<file path="src/rtl/machine_types.sv">
// rtl/machine_types.sv - shared types for the display scan controller
package machine_types;

   typedef logic [1:0]  digit_t;
   typedef logic [15:0] word_t;

   typedef enum logic [1:0] {
      IDLE  = 2'd0,
      BLANK = 2'd1,
      RUN   = 2'd2
   } scan_state_e;

   localparam digit_t LAST_DIGIT = 2'd3;

endpackage

</file>
<file path="src/rtl/machine_tick_gen.sv">
// rtl/machine_tick_gen.sv - digit-dwell prescaler with clear, count-enable and terminal tick
module machine_tick_gen #(
   parameter int TICK_MAX = 49999,
   parameter int CNT_W    = 16
) (
   input  logic clk,
   input  logic rst,
   input  logic clr_i,
   input  logic en_i,
   output logic tick_o
);

   localparam logic [CNT_W-1:0] TERM = CNT_W'(TICK_MAX);

   logic [CNT_W-1:0] cnt_q;
   logic [CNT_W-1:0] cnt_d;

   assign tick_o = en_i && (cnt_q == TERM);

   always_comb begin
      cnt_d = cnt_q;
      if (clr_i || tick_o) begin
         cnt_d = '0;
      end else if (en_i) begin
         cnt_d = cnt_q + CNT_W'(1);
      end
   end

   always_ff @(posedge clk or posedge rst) begin
      if (rst) begin
         cnt_q <= '0;
      end else begin
         cnt_q <= cnt_d;
      end
   end

endmodule

</file>
<file path="src/rtl/machine_scan_ctrl.sv">
// rtl/machine_scan_ctrl.sv - digit scan FSM with anti-ghost blanking and frame-aligned word commit
module machine_scan_ctrl #(
   parameter int TICK_MAX     = 49999,
   parameter int BLANK_CYCLES = 4,
   parameter int CNT_W        = 16
) (
   input  logic        clk,
   input  logic        rst,
   input  logic        enable,
   input  logic        in_valid,
   input  logic [15:0] in_data,
   output logic        in_ready,
   output logic [1:0]  an,
   output logic [15:0] v,
   output logic        blank,
   output logic        frame_done
);

   import machine_types::*;

   localparam int BW = (BLANK_CYCLES > 2) ? $clog2(BLANK_CYCLES) : 1;
   localparam logic [BW-1:0] BLANK_LOAD = (BLANK_CYCLES > 0) ? BW'(BLANK_CYCLES - 1) : '0;
   // With blanking disabled every digit change lands straight back in RUN.
   localparam scan_state_e TICK_STATE = (BLANK_CYCLES == 0) ? RUN : BLANK;
   localparam logic TICK_BLANK = (TICK_STATE != RUN);

   scan_state_e   state_q;
   logic [BW-1:0] blank_cnt_q;
   digit_t        an_q;
   word_t         v_q;
   word_t         pend_q;
   logic          pend_full_q;
   logic          frame_done_q;
   logic          blank_q;

   logic tick;
   logic cnt_en;
   logic accept;
   logic commit;

   assign cnt_en = enable && (state_q != IDLE);
   assign accept = in_valid && !pend_full_q;
   assign commit = tick && (an_q == LAST_DIGIT) && pend_full_q;

   machine_tick_gen #(
      .TICK_MAX (TICK_MAX),
      .CNT_W    (CNT_W)
   ) u_tick_gen (
      .clk    (clk),
      .rst    (rst),
      .clr_i  (!cnt_en),
      .en_i   (cnt_en),
      .tick_o (tick)
   );

   always_ff @(posedge clk or posedge rst) begin
      if (rst) begin
         state_q      <= IDLE;
         blank_cnt_q  <= '0;
         an_q         <= '0;
         v_q          <= '0;
         pend_q       <= '0;
         pend_full_q  <= 1'b0;
         frame_done_q <= 1'b0;
         blank_q      <= 1'b1;
      end else begin
         frame_done_q <= 1'b0;

         // A full slot cannot accept, so accept and commit never coincide.
         if (accept) begin
            pend_q      <= in_data;
            pend_full_q <= 1'b1;
         end else if (commit) begin
            v_q         <= pend_q;
            pend_full_q <= 1'b0;
         end

         if (!enable) begin
            state_q <= IDLE;
            blank_q <= 1'b1;
         end else begin
            unique case (state_q)
               IDLE: begin
                  state_q     <= TICK_STATE;
                  blank_cnt_q <= BLANK_LOAD;
                  blank_q     <= TICK_BLANK;
               end
               BLANK, RUN: begin
                  if (tick) begin
                     an_q         <= an_q + 2'd1;
                     frame_done_q <= (an_q == LAST_DIGIT);
                     state_q      <= TICK_STATE;
                     blank_cnt_q  <= BLANK_LOAD;
                     blank_q      <= TICK_BLANK;
                  end else if (state_q == BLANK) begin
                     if (blank_cnt_q == '0) begin
                        state_q <= RUN;
                        blank_q <= 1'b0;
                     end else begin
                        blank_cnt_q <= blank_cnt_q - BW'(1);
                     end
                  end
               end
               default: begin
                  state_q <= IDLE;
                  blank_q <= 1'b1;
               end
            endcase
         end
      end
   end

   assign in_ready   = !pend_full_q;
   assign an         = an_q;
   assign v          = v_q;
   assign blank      = blank_q;
   assign frame_done = frame_done_q;

endmodule

</file>
<file path="config.mk">
export PLATFORM = asap7
export DESIGN_NAME = machine_scan_ctrl
export DESIGN_NICKNAME = d
export VERILOG_FILES = /design/src/rtl/machine_types.sv /design/src/rtl/machine_tick_gen.sv /design/src/rtl/machine_scan_ctrl.sv
export SDC_FILE = /design/constraint.sdc
export NUM_CORES = 1
export LEC_CHECK = 0
export ABC_CLOCK_PERIOD_IN_PS = 328
export BUFFER_PORTS_ARGS = -buffer_cell BUFx2_ASAP7_75t_R
export CAP_MARGIN = 20
export CORE_MARGIN = 1
export CORE_UTILIZATION = 51
export CORNER = BC
export DETAILED_ROUTE_END_ITERATION = 10
export GPL_TIMING_DRIVEN = 1
export PLACE_DENSITY = 0.83
export SETUP_SLACK_MARGIN = 50.0
export SYNTH_ARGS = -nofsm -noshare
export SYNTH_HDL_FRONTEND = slang
export SYNTH_HIERARCHICAL = 1
export SYNTH_MINIMUM_KEEP_SIZE = 0
export SYNTH_SLANG_ARGS = --single-unit
export TNS_END_PERCENT = 30
</file>
<file path="constraint.sdc">
# times in ps, capacitances in fF
create_clock -name clk -period 328 [get_ports clk]
set_input_delay 65.6 -clock clk [delete_from_list [all_inputs] [get_ports clk]]
set_output_delay 65.6 -clock clk [all_outputs]
set_load 2 [all_outputs]
</file>
## Word-level counts from Yosys, hierarchy flattened

Index checks and enable logic that the tools add are counted.

- Output and inout port bits: 21
- Flip-flop bits (word level): 57
- Word-level logic and storage cells: 61

- Reductions and logical operators: 19
- Multiplexer cells: 21
- Equal/unequal tests: 8
- Bitwise gates (word level): 1
- $add $sub $neg: 3

Operators with widths:

| cell | count |
|---|---|
| $mux W16 | 2 |
| $add A16 B1 Y16 const B | 1 |
| $eq A16 B16 Y1 const B | 1 |
| $mux W2 | 7 |
| $mux W1 | 10 |
| $ne A4 B4 Y1 const B | 2 |
| $pmux W2 S2 | 2 |
| $reduce_bool A2 Y1 | 4 |
| $ne A3 B3 Y1 const B | 2 |
| $logic_and A1 B1 Y1 | 5 |
| $eq A2 B2 Y1 const B | 2 |
| $logic_not A2 Y1 | 2 |
| $reduce_and A2 Y1 | 2 |
| $reduce_and A4 Y1 | 1 |
| $reduce_and A3 Y1 | 1 |
| $add A2 B1 Y2 const B | 1 |
| $eq A2 B1 Y1 const B | 1 |
| $logic_not A1 Y1 | 2 |
| $reduce_or A2 Y1 | 1 |
| $sub A2 B1 Y2 const B | 1 |
| $logic_or A1 B1 Y1 | 1 |
| $not A1 Y1 | 1 |

## Depth between registers and ports, before layout

Gate-level depths: netlist of run 1.

- Word-level depth: 7
- Mapped depth: 9
- Mapped depth without buffers: 7

## Modules after synthesis

The synthesis of run 1 kept the hierarchy.

Modules (own cells, without submodules):

| module | times used | area each (um^2) | cells each | sequential area each (um^2) |
|---|---|---|---|---|
| machine_scan_ctrl | 1 | 27.410 | 172 | 15.542 |
| machine_tick_gen | 1 | 13.005 | 85 | 6.065 |

## Worst setup path before layout of run 1

No wires, ideal clock.

- Kind: reg2reg
- From: reg state_q[0]
- To: reg v_q[10], in the netlist v[10]
- Library setup time: 15.0 ps
- Buffers on the path: 2
- Arrival: 232.1 ps
- Data required time: 313.0 ps
- Stages on the path, launching flop included: 10
- Path slack: 80.9 ps
- Cell sequence: DFFASRHQNx1 -> INVx1 -> OA21x2 -> AND5x1 -> AND3x1 -> INVx2 -> OR4x1 -> BUFx6f -> BUFx12f -> AOI21x1

- Cells in the longest elaborated chain, start to end: 6

Ends and longest elaborated chain:

| element | line | text |
|---|---|---|
| start: declaration | machine_scan_ctrl.sv:27 | `scan_state_e state_q;` |
| start signal: assignment | machine_scan_ctrl.sv:58 | `state_q <= IDLE;` |
| start signal: assignment | machine_scan_ctrl.sv:79 | `state_q <= IDLE;` |
| start signal: assignment | machine_scan_ctrl.sv:84 | `state_q <= TICK_STATE;` |
| $reduce_bool A2 Y1 | machine_scan_ctrl.sv:41 | `assign cnt_en = enable && (state_q != IDLE);` |
| $logic_and A1 B1 Y1 | machine_scan_ctrl.sv:41 |  |
| via cnt_en | machine_scan_ctrl.sv:37 | `logic cnt_en;` |
| $logic_and A1 B1 Y1 | machine_tick_gen.sv:18 | `assign tick_o = en_i && (cnt_q == TERM);` |
| via tick | machine_scan_ctrl.sv:36 | `logic tick;` |
| $logic_and A1 B1 Y1 (2 in series) | machine_scan_ctrl.sv:43 | `assign commit = tick && (an_q == LAST_DIGIT) && pend_full_q;` |
| $reduce_and A2 Y1 (no source line) | -- |  |
| end signal: assignment | machine_scan_ctrl.sv:74 | `v_q <= pend_q;` |
| end: declaration | machine_scan_ctrl.sv:30 | `word_t v_q;` |

The timed path passes the listed nets, and every way through them passes these cells.
A chain may end at the register's enable or synchronous reset.

## Worst setup path in the final report of run 1

- From: reg state_q[0]
- To: reg v_q[5], in the netlist v[5]

The elaborated chain is that of the path after synthesis.

==> impl_metrics.env, run 1 <==
export IMPL_num_vias=2643
export IMPL_synth_top_area_share_pct=53.5
export IMPL_crit_slowest_cell="DFFASRHQNx1"
export IMPL_wirelength_um=658
export IMPL_cts_setup_buffers=0
export IMPL_synth_top_area_cell="DFFASRHQNx1"
export IMPL_dieArea_um2=119
export IMPL_finalSetupViolCount=0
export IMPL_rrSetupSlack_ps=66
export IMPL_grt_start_max_net_pins=42
export IMPL_grt_ovfl_total=0
export IMPL_cts_buffers=9
export IMPL_path_cells="INVx1 > OA21x2 > AND5x1 > AND3x1 > INVx2 > OR4x1 > BUFx3 > AOI21x1"
export IMPL_regArea_um2=21.6
export IMPL_drc=0
export IMPL_rr_endpoint="v[5]$_DFFE_PP0P_"
export IMPL_initial_core_util_pct=52.8
export IMPL_worstMarginPinSlew_ps=203
export IMPL_n_fill_cell=386
export IMPL_synth_async_reset_ratio_pct=100
export IMPL_r2r_start="state_q[0]$_DFFE_PP0P_"
export IMPL_gp_congestion=0.529
export IMPL_fin_area_um2=47.8
export IMPL_netlist_area_um2=40.4
export IMPL_critPathLaunchType="flop"
export IMPL_dp_hpwl_um=492
export IMPL_final_util_pct=62.5
export IMPL_ff2ff_path_depth=8
export IMPL_avgSynthCellArea_um2=0.157
export IMPL_die_h_um=10.9
export IMPL_multi_input_area_um2=16.0
export IMPL_drv_slew=0
export IMPL_ctsHoldBuffers=0
export IMPL_postCtsResizedCells=0
export IMPL_io_pins=41
export IMPL_num_rows=32
export IMPL_syn_to_final_growth_pct=18.3
export IMPL_fin_setup_tns_ps=0
export IMPL_nNetsFinal=374
export IMPL_tritoncts="done"
export IMPL_synthTopCellsByCount="DFFASRHQNx1, INVx1, NAND2x1, AND4x1"
export IMPL_grt_pass1_vias=2494
export IMPL_maxCapViolCount=0
export IMPL_drive_above_1_share_pct=27.9
export IMPL_hp_class="primary input to flop"
export IMPL_worstPathArrival_ps=291
export IMPL_rsz0062_at_grt="false"
export IMPL_htree_levels=3
export IMPL_clock_path_buffers=2
export IMPL_antenna_cells=0
export IMPL_hold_viol=0
export IMPL_cp_startpoint="state_q[0]$_DFFE_PP0P_"
export IMPL_skew_ps=3.15
export IMPL_ir_worst_vdd_uv=3070
export IMPL_cts_sinks=57
export IMPL_powerDensity_nw_per_um2=9980
export IMPL_io_buffers=40
export IMPL_viasPerCell=6.26
export IMPL_yosys_top_cells_area="DFFASRHQNx1, AOI21x1, AND4x1, NAND2x1, OA21x2"
export IMPL_ant_nets=0
export IMPL_synthCells=257
export IMPL_grt_pass1_wl_um=1140
export IMPL_cp_top_family="simple AND/OR/NAND/NOR gates"
export IMPL_clk_pin_slew_ps=20
export IMPL_layout_min_cycle_time_ps=262
export IMPL_worstSetupPathType="flop to flop"
export IMPL_synth_ff_type="DFFASRHQNx1"
export IMPL_cp_max_fo=17
export IMPL_worstHoldStart="in_data[3]"
export IMPL_clk_latency_ps=43
export IMPL_gr_usage_all_layers_pct=7.27
export IMPL_status="completed"
export IMPL_ys_ff_latch=57
export IMPL_cp_num_cells=8
export IMPL_die_x_um=10.9
export IMPL_p_leak_nw=24.6
export IMPL_endpoint="v[5]$_DFFE_PP0P_"
export IMPL_coreArea_um2=76.5
export IMPL_place_area_um2=46.6
export IMPL_worstPathRequired_ps=357
export IMPL_max_freq_mhz=3820
export IMPL_drtPass1Iterations=4
export IMPL_finalCritPeriodShare_pct=79.8
export IMPL_root_buffer="BUFx2"
export IMPL_wl_per_cell_um=1.56
export IMPL_drt_iter0_drc=134
export IMPL_slew_headroom_pct=36.4
export IMPL_cpPeakStageDelay_ps=60
export IMPL_yosysUniqueCellTypes=32
export IMPL_yosysMostFrequentCell="DFFASRHQNx1"
export IMPL_yosysWarningCount=33
export IMPL_yosysSeqAreaShare_pct=53.5
export IMPL_end_kind="flop"
export IMPL_finalPower_mw=0.477
export IMPL_crit_buf_inv=3
[sequential cells by signal (all words and copies together), names as in the netlist]
register	cells
state_q	2
an	2
u_tick_gen/cnt_q	16
frame_done	1
blank_cnt_q	2
blank	1
pend_full_q	1
v	16
pend_q	16
[kinds of logic after synthesis]
group / after synthesis / synth area share, %
xor gates and xnor gates: 7 / 2.81
buffers and inverters: 45 / 6.71
and+or+nand+nor: 90 / 21.1
DFF: 57 / 53.5
AOI/OAI and AO/OA: 56 / 15.7
other: 2 / 0.216
[worst register-to-register path, stage by stage, from the launching register on]
cell and delay (ps):
DFFASRHQNx1 60, INVx1 23, OA21x2 25, AND5x1 35, AND3x1 24, INVx2 10, OR4x1 27, BUFx3 28
AOI21x1 18
[layout by cell type (no fill, tap or decap)]
cell,n
DFFASRHQNx1,57
AOI221x1,1
NOR2x1,8
OR3x2,1
BUFx2,54
NAND2x1,22
BUFx8,1
OR2x2,4
INVx1,32
AND4x1,20
OR3x1,6
AND3x1,11
NOR3x1,1
AO21x1,5
AND2x4,1
OAI21x1,7
AO31x2,1
BUFx3,3
OR5x1,2
OA21x2,18
XNOR2x2,3
OA211x2,5
AOI21x1,18
OAI22x1,1
INVx2,1
AND2x2,5
TIEHIx1,57
OR4x1,8
XOR2x1,1
AND5x1,1
XOR2x2,3
[worst min path at each step]
| stage | end | slack (ps) | cells after the start |
|---|---|---|---|
| CTS | pend_q[3]$_DFFE_PP0P_ | 33 | 2 |
| finish | pend_q[3]$_DFFE_PP0P_ | 35 | 2 |
| global placement | v[11]$_DFFE_PP0P_ | 39 | 1 |
| detailed placement | v[10]$_DFFE_PP0P_ | 40 | 1 |
| floorplan | v[0]$_DFFE_PP0P_ | 38 | 1 |
| global route | pend_q[3]$_DFFE_PP0P_ | 31 | 2 |
[routing by layer]
metal | GRT usage [%] | wire length (µm) | share of wire, %
M7 | 0 | 0 | 0
M6 | 0 | 0 | 0
M5 | 3.72 | 35 | 5.3
M4 | 2.44 | 43 | 6.5
M3 | 14.4 | 340 | 52
M2 | 15.2 | 237 | 36
[where the power goes]
group	internal [mW]	leakage, nW	total (mW)	switching, mW
clock	0.0690	0.761	0.156	0.0868
combinational	0.0359	17.0	0.0770	0.0411
sequential	0.223	6.79	0.245	0.0217
total	0.328	24.6	0.477	0.150
[per-stage QoR]
step                setup slack, ps  std cells  hold WS [ps]
global route                   58.7        422          31.1
CTS                            68.2        422          33.3
global placement               69.2        407          39.4
detailed placement             66.5        407          39.8
finish                         66.4        422          34.9
floorplan                      80.9        312          38.1
[area by class of cell]
cell class	count	area share (%)
well taps	64	3.90
inverters	33	3.05
multi-input cells	153	33.5
clock buffers	15	2.50
repair buffers	43	6.65
flip-flops and latches	57	45.2
tie cells	57	5.22
Power figures use the tool's default switching activity.
==> run 2: changes to the inputs <==
--- a/config.mk
+++ b/config.mk
@@ -5,7 +5,8 @@
 export SDC_FILE = /design/constraint.sdc
 export NUM_CORES = 1
 export LEC_CHECK = 0
-export ABC_CLOCK_PERIOD_IN_PS = 328
+export ABC_AREA = 1
+export ABC_CLOCK_PERIOD_IN_PS = 260
 export BUFFER_PORTS_ARGS = -buffer_cell BUFx2_ASAP7_75t_R
 export CAP_MARGIN = 20
 export CORE_MARGIN = 1
==> constraint.sdc (replaced) <==
# times in ps, capacitances in fF
create_clock -name clk -period 260 [get_ports clk]
set_input_delay 52 -clock clk [delete_from_list [all_inputs] [get_ports clk]]
set_output_delay 52 -clock clk [all_outputs]
set_load 2 [all_outputs]
==> run 2 against run 1 <==
Routed wire length rose by 8.8%. Critical endpoint is now v[1]$_DFFE_PP0P_. Via count rose by 6.5%. Critical path type unchanged. Synthesized area rose by 7.0%. Sequential share of layout area fell by 4.5 points. Global-route usage rose by 0.21 points. Cell area rose by 11%. First-iteration DRC count fell by 26%. Clock power rose by 69%. Register-to-register slack got worse by 20 ps. Largest cell class unchanged. Clock-buffer cell count fell by 3. Die area rose by 5.7%.
==> impl_metrics.env, run 2 <==
export IMPL_gp_congestion=0.553
export IMPL_die_h_um=11.2
export IMPL_ys_ff_latch=57
export IMPL_viasPerCell=5.92
export IMPL_wl_per_cell_um=1.51
export IMPL_yosysUniqueCellTypes=31
export IMPL_io_buffers=40
export IMPL_yosys_top_cells_area="DFFASRHQNx1, NOR2x1, AO21x1, INVx1, NAND2x1"
export IMPL_dp_hpwl_um=508
export IMPL_antenna_cells=0
export IMPL_cts_sinks=57
export IMPL_finalCritPeriodShare_pct=82.3
export IMPL_regArea_um2=21.6
export IMPL_drc=0
export IMPL_status="completed"
export IMPL_worstPathRequired_ps=292
export IMPL_fin_area_um2=53.0
export IMPL_grt_pass1_vias=2670
export IMPL_cts_buffers=9
export IMPL_cp_max_fo=7
export IMPL_num_rows=33
export IMPL_max_freq_mhz=4670
export IMPL_clock_path_buffers=2
export IMPL_dp_cells=449
export IMPL_layout_min_cycle_time_ps=214
export IMPL_synth_async_reset_ratio_pct=100
export IMPL_drive_above_1_share_pct=28.4
export IMPL_maxCapViolCount=0
export IMPL_wirelength_um=716
export IMPL_clk_latency_ps=45
export IMPL_clk_pin_slew_ps=25
export IMPL_die_x_um=11.2
export IMPL_coreArea_um2=81.8
export IMPL_drv_slew=0
export IMPL_grt_ovfl_total=0
export IMPL_synth_comb_area_leader="simple AND/OR/NAND/NOR gates"
export IMPL_synthCells=294
export IMPL_synth_top_area_share_pct=49.9
export IMPL_root_buffer="BUFx2"
export IMPL_initial_core_util_pct=52.9
export IMPL_htree_levels=3
export IMPL_cpPeakStageDelay_ps=46
export IMPL_synth_xor_area_share_pct=2.22
export IMPL_io_pins=41
export IMPL_netlist_area_um2=43.3
export IMPL_ir_worst_vdd_uv=3470
export IMPL_synth_ff_type="DFFASRHQNx1"
export IMPL_rrSetupSlack_ps=46
export IMPL_layout_common_cells="DFFASRHQNx1, TIEHIx1, NOR2x1"
export IMPL_hold_ws_ps=16.6
export IMPL_multi_input_area_um2=18.5
export IMPL_skew_ps=3.22
export IMPL_n_fill_cell=422
export IMPL_fin_setup_tns_ps=0
export IMPL_yosys_area_share_simple_pct=26.7
export IMPL_place_area_um2=50.1
export IMPL_synth_compound_area_share_pct=13.0
export IMPL_gr_usage_all_layers_pct=7.47
export IMPL_ant_nets=0
export IMPL_syn_to_final_growth_pct=22.6
export IMPL_yosysMostFrequentCell="DFFASRHQNx1"
export IMPL_worstSetupPathType="flop to flop"
export IMPL_powerDensity_nw_per_um2=14800
export IMPL_power_frac_seq_pct=43.2
export IMPL_nNetsFinal=424
export IMPL_fin_cells=475
export IMPL_p_int_mw=0.501
export IMPL_slew_headroom_pct=65.2
export IMPL_finalSetupViolCount=0
export IMPL_sw_frac_of_total_pct=36.1
export IMPL_drt_iter0_drc=99
export IMPL_num_vias=2814
export IMPL_synthAdderAreaFrac_pct=0
export IMPL_grt_pass1_wl_um=1200
export IMPL_yosysWarningCount=33
export IMPL_hp_class="primary input to flop"
export IMPL_path_cells="AO21x2 > INVx3 > AND4x1 > AND5x2 > INVx3 > NOR2x2 > NAND2x2 > BUFx6f > NOR2x1 > AO21x2"
export IMPL_avgSynthCellArea_um2=0.147
export IMPL_synthTopCellsByCount="DFFASRHQNx1, NOR2x1, INVx1, AO21x1, NAND2x1"
export IMPL_worstPathArrival_ps=246
export IMPL_cp_top_family="simple AND/OR/NAND/NOR gates"
export IMPL_grt_start_max_net_pins=42
export IMPL_power_switching_mw=0.283
export IMPL_end_kind="flop"
export IMPL_combPwrFrac_pct=23.1
export IMPL_crit_slowest_cell="DFFASRHQNx1"
export IMPL_p_leak_nw=25.5
export IMPL_tritoncts="done"
export IMPL_ctsHoldBuffers=0
export IMPL_worstMarginPinSlew_ps=111
export IMPL_rsz0062_at_grt="true"
export IMPL_drtPass1Iterations=3
export IMPL_synth_top_area_cell="DFFASRHQNx1"
export IMPL_critPathLaunchType="flop"
export IMPL_hold_viol=0
export IMPL_pwr_share_clk_pct=33.7
export IMPL_dieArea_um2=126
export IMPL_yosysSeqAreaShare_pct=49.9
export IMPL_crit_buf_inv=3
[run 2: per-layer routing]
layer / part of all wire [%] / global-route usage [%] / wire, µm
M4: 9.6 / 2.39 / 69
M2: 35 / 16.2 / 252
M7: 0 / 0 / 0
M5: 4.2 / 2.75 / 30
M6: 0 / 0 / 0
M3: 51 / 15.3 / 363
[run 2: final timing paths]
path | start | end | cells past startpoint
worst max-delay path | state_q[1]$_DFFE_PP0P_ | v[1]$_DFFE_PP0P_ | 10
worst min-delay path | in_data[5] | pend_q[5]$_DFFE_PP0P_ | 2
worst max register to register | state_q[1]$_DFFE_PP0P_ | v[1]$_DFFE_PP0P_ | 10
worst min register to register | blank$_DFFE_PP1P_ | blank$_DFFE_PP1P_ | 1
max in group asynchronous | rst | blank$_DFFE_PP1P_ | 3
min in group asynchronous | rst | u_tick_gen/cnt_q[10]$_DFFE_PP0P_ | 2
[run 2: logic make-up (layout without fill, tap and decap cells)]
family / after synthesis / after routing
AND/OR/NAND/NOR: 114 / 114
buffers and inverters: 59 / 119
flip-flops: 57 / 57
AO/OA/AOI/OAI: 56 / 56
XOR/XNOR: 6 / 6
other: 2 / 57
[run 2: final cells by class]
type                       count  share of cell area [%]
tie                           57                    4.70
multi-input combinational    176                    34.9
inverter                      47                    4.18
timing repair buffer          56                    8.69
sequential                    57                    40.7
clock buffer                  12                    2.45
tap                           66                    3.63
clock inverter                 4                   0.742
[run 2: timing repair]
item                       4_1_cts  5_1_grt
setup endpoints to repair       18       29
resized for setup                5        2
pin swaps                        3        1
gates cloned                     3        0
setup buffers                    7        0
[run 2: power by group through the flow]
stage / Sequential (mW) / Clock (mW) / Combinational (mW)
floorplan: 0.343 / 0 / 0.152
global placement: 0.346 / 0 / 0.167
detailed placement: 0.347 / 0 / 0.170
CTS: 0.338 / 0.265 / 0.180
global route: 0.341 / 0.277 / 0.190
finish: 0.339 / 0.264 / 0.181
[run 2: through the flow]
step / worst slack [ps] / utilization (%) / total power, mW
finish: 45.9 / 64.8 / 0.784
global route: 40.7 / 64.8 / 0.808
CTS: 46.5 / 64.7 / 0.783
detailed placement: 4.21 / 61.3 / 0.517
global placement: 7.40 / 61.3 / 0.513
floorplan: 33.8 / - / 0.496
[run 2: worst register-to-register path: cells and delay by family (launching register included)]
| kind | cells | stage delay (ps) |
|---|---|---|
| AOI/OAI and AO/OA | 2 | 37 |
| DFF | 1 | 46 |
| and+or+nand+nor | 5 | 84 |
| buffers and inverters | 3 | 35 |
==> run 3: changes to the inputs <==
--- a/config.mk
+++ b/config.mk
@@ -6,7 +6,7 @@
 export NUM_CORES = 1
 export LEC_CHECK = 0
 export ABC_AREA = 1
-export ABC_CLOCK_PERIOD_IN_PS = 260
+export ABC_CLOCK_PERIOD_IN_PS = 220
 export BUFFER_PORTS_ARGS = -buffer_cell BUFx2_ASAP7_75t_R
 export CAP_MARGIN = 20
 export CORE_MARGIN = 1
==> constraint.sdc (replaced) <==
# times in ps, capacitances in fF
create_clock -name clk -period 220 [get_ports clk]
set_input_delay 44 -clock clk [delete_from_list [all_inputs] [get_ports clk]]
set_output_delay 44 -clock clk [all_outputs]
set_load 2 [all_outputs]
==> run 3 against run 2 <==
Hold slack worse by 9.6 ps. Power up 11%. Fmax up 0.98%. Critical path depth unchanged. Via count down 0.39%. Clock power down 6%. Critical path type unchanged. Cell area up 2.2%. Routed wire length up 0.28%. Clock skew up 0.88 ps. Sequential cell count unchanged.
==> impl_metrics.env, run 3 (synthesis results as in run 2) <==
export IMPL_status="completed"
export IMPL_drv_slew=0
export IMPL_gr_usage_all_layers_pct=7.49
export IMPL_dieArea_um2=126
export IMPL_n_fill_cell=427
export IMPL_multi_input_area_um2=18.6
export IMPL_layout_min_cycle_time_ps=212
export IMPL_wirelength_um=718
export IMPL_worstPathRequired_ps=253
export IMPL_dpl_worst_slack_ps=-5.82
export IMPL_cp_max_fo=12
export IMPL_drtPass1Iterations=3
export IMPL_slew_headroom_pct=64.2
export IMPL_clock_path_buffers=2
export IMPL_grt_ovfl_total=0
export IMPL_rsz0062_at_grt="true"
export IMPL_clk_latency_ps=46
export IMPL_p_leak_nw=26.8
export IMPL_fin_ws_ps=8.02
export IMPL_io_buffers=40
export IMPL_ant_nets=0
export IMPL_finalCritPeriodShare_pct=96.4
export IMPL_grt_pass1_vias=2785
export IMPL_cts_buffers=9
export IMPL_die_h_um=11.2
export IMPL_critPathLaunchType="flop"
export IMPL_coreArea_um2=81.8
export IMPL_ctsHoldBuffers=0
export IMPL_antenna_cells=0
export IMPL_skew_ps=4.10
export IMPL_dp_hpwl_um=552
export IMPL_drc=0
export IMPL_regArea_um2=21.6
export IMPL_viasPerCell=5.70
export IMPL_tritoncts="done"
export IMPL_maxCapViolCount=0
export IMPL_cts_sinks=57
export IMPL_ir_worst_vdd_uv=3580
export IMPL_clk_pin_slew_ps=27
export IMPL_layout_common_cells="DFFASRHQNx1, TIEHIx1, NOR2x1"
export IMPL_io_pins=41
export IMPL_finalSetupViolCount=0
export IMPL_grt_start_max_net_pins=42
export IMPL_num_rows=33
export IMPL_die_x_um=11.2
export IMPL_drive_above_1_share_pct=31.7
export IMPL_num_vias=2803
export IMPL_worstMarginPinSlew_ps=114
export IMPL_hold_viol=0
export IMPL_hold_ws_ps=7.04
export IMPL_worstPathArrival_ps=245
export IMPL_wl_per_cell_um=1.46
export IMPL_hold_depth=2
export IMPL_htree_levels=3
export IMPL_worstSetupPathType="flop to flop"
export IMPL_root_buffer="BUFx2"
export IMPL_grt_pass1_wl_um=1210
export IMPL_syn_to_final_growth_pct=25.3
export IMPL_powerDensity_nw_per_um2=16100
export IMPL_gp_congestion=0.545
export IMPL_end_kind="flop"
export IMPL_nNetsFinal=441
export IMPL_drt_iter0_drc=65
export IMPL_ff2ff_path_depth=10
export IMPL_initial_core_util_pct=52.9
export IMPL_hp_class="primary input to flop"
export IMPL_max_freq_mhz=4720
[run 3: changes by cell type in the layout (fill, tap and decap cells not counted), moves of 2 or more]
| cell | before | now |
|---|---|---|
| BUFx12 | 2 | 0 |
| BUFx3 | 11 | 29 |
| BUFx6f | 2 | 4 |
| INVx2 | 1 | 3 |
| INVx3 | 2 | 4 |
[run 3: metrics by stage]
step	TNS, ps	cells	total power, mW	util (%)	area, µm²
finish	0	492	0.872	66.3	54.2
global route	0	492	0.902	66.3	54.2
CTS	0	489	0.869	65.6	53.7
detailed placement	-56.7	472	0.623	63.9	52.3
global placement	-35.5	472	0.619	63.9	52.3
floorplan	-75.8	349	0.586	-	46.0
[run 3: area by class of cell]
cell class	instances	share of cell area, %
multi-input cells	176	34.4
clock inverters	7	1.18
flip-flops and latches	57	39.9
repair buffers	73	11.1
inverters	47	4.06
clock buffers	9	1.21
tie cells	57	4.60
well taps	66	3.55
[run 3: what timing repair did]
item | CTS | global route
pin swaps | 0 | 4
setup buffers | 1 | 3
hold endpoints to repair | 0 | 0
endpoints found under the setup margin | 43 | 43
resized for setup | 0 | 4
cloned | 0 | 0
[run 3: worst max-delay path, stage by stage, from the launching register on]
cell	delay, ps
DFFASRHQNx1	46
AO21x2	24
INVx3	6
AND4x1	23
AND5x2	27
INVx3	8
NOR2x2	8
NAND2x2	11
BUFx6f	19
NOR2x1	9
AO21x2	13
[run 3: worst paths after layout]
kind                       slack [ps]                endpoint              startpoint
min in group asynchronous          17  pend_q[12]$_DFFE_PP0P_                     rst
max                                 8       v[10]$_DFFE_PP0P_  state_q[0]$_DFFE_PP0P_
max in group asynchronous         145       blank$_DFFE_PP1P_                     rst
min                                 7   pend_q[6]$_DFFE_PP0P_              in_data[6]
max reg2reg                         8       v[10]$_DFFE_PP0P_  state_q[0]$_DFFE_PP0P_
min reg2reg                        39       blank$_DFFE_PP1P_       blank$_DFFE_PP1P_
[run 3: power breakdown]
| group | switching, mW | internal (mW) |
|---|---|---|
| registers | 0.0557 | 0.345 |
| logic | 0.117 | 0.105 |
| clock network | 0.171 | 0.0776 |
| total | 0.344 | 0.528 |
[run 3: metal layers]
layer / part of all wire [%] / wire, µm / global-route usage (%) / vias to the layer above
M1: - / - / - / 1110
M2: 35 / 251 / 15.8 / 1536
M3: 53 / 379 / 15.6 / 124
M4: 8.2 / 59 / 2.68 / 33
M5: 3.8 / 27 / 2.61 / 0
M6: 0 / 0 / 0 / 0
M7: 0 / 0 / 0 / -
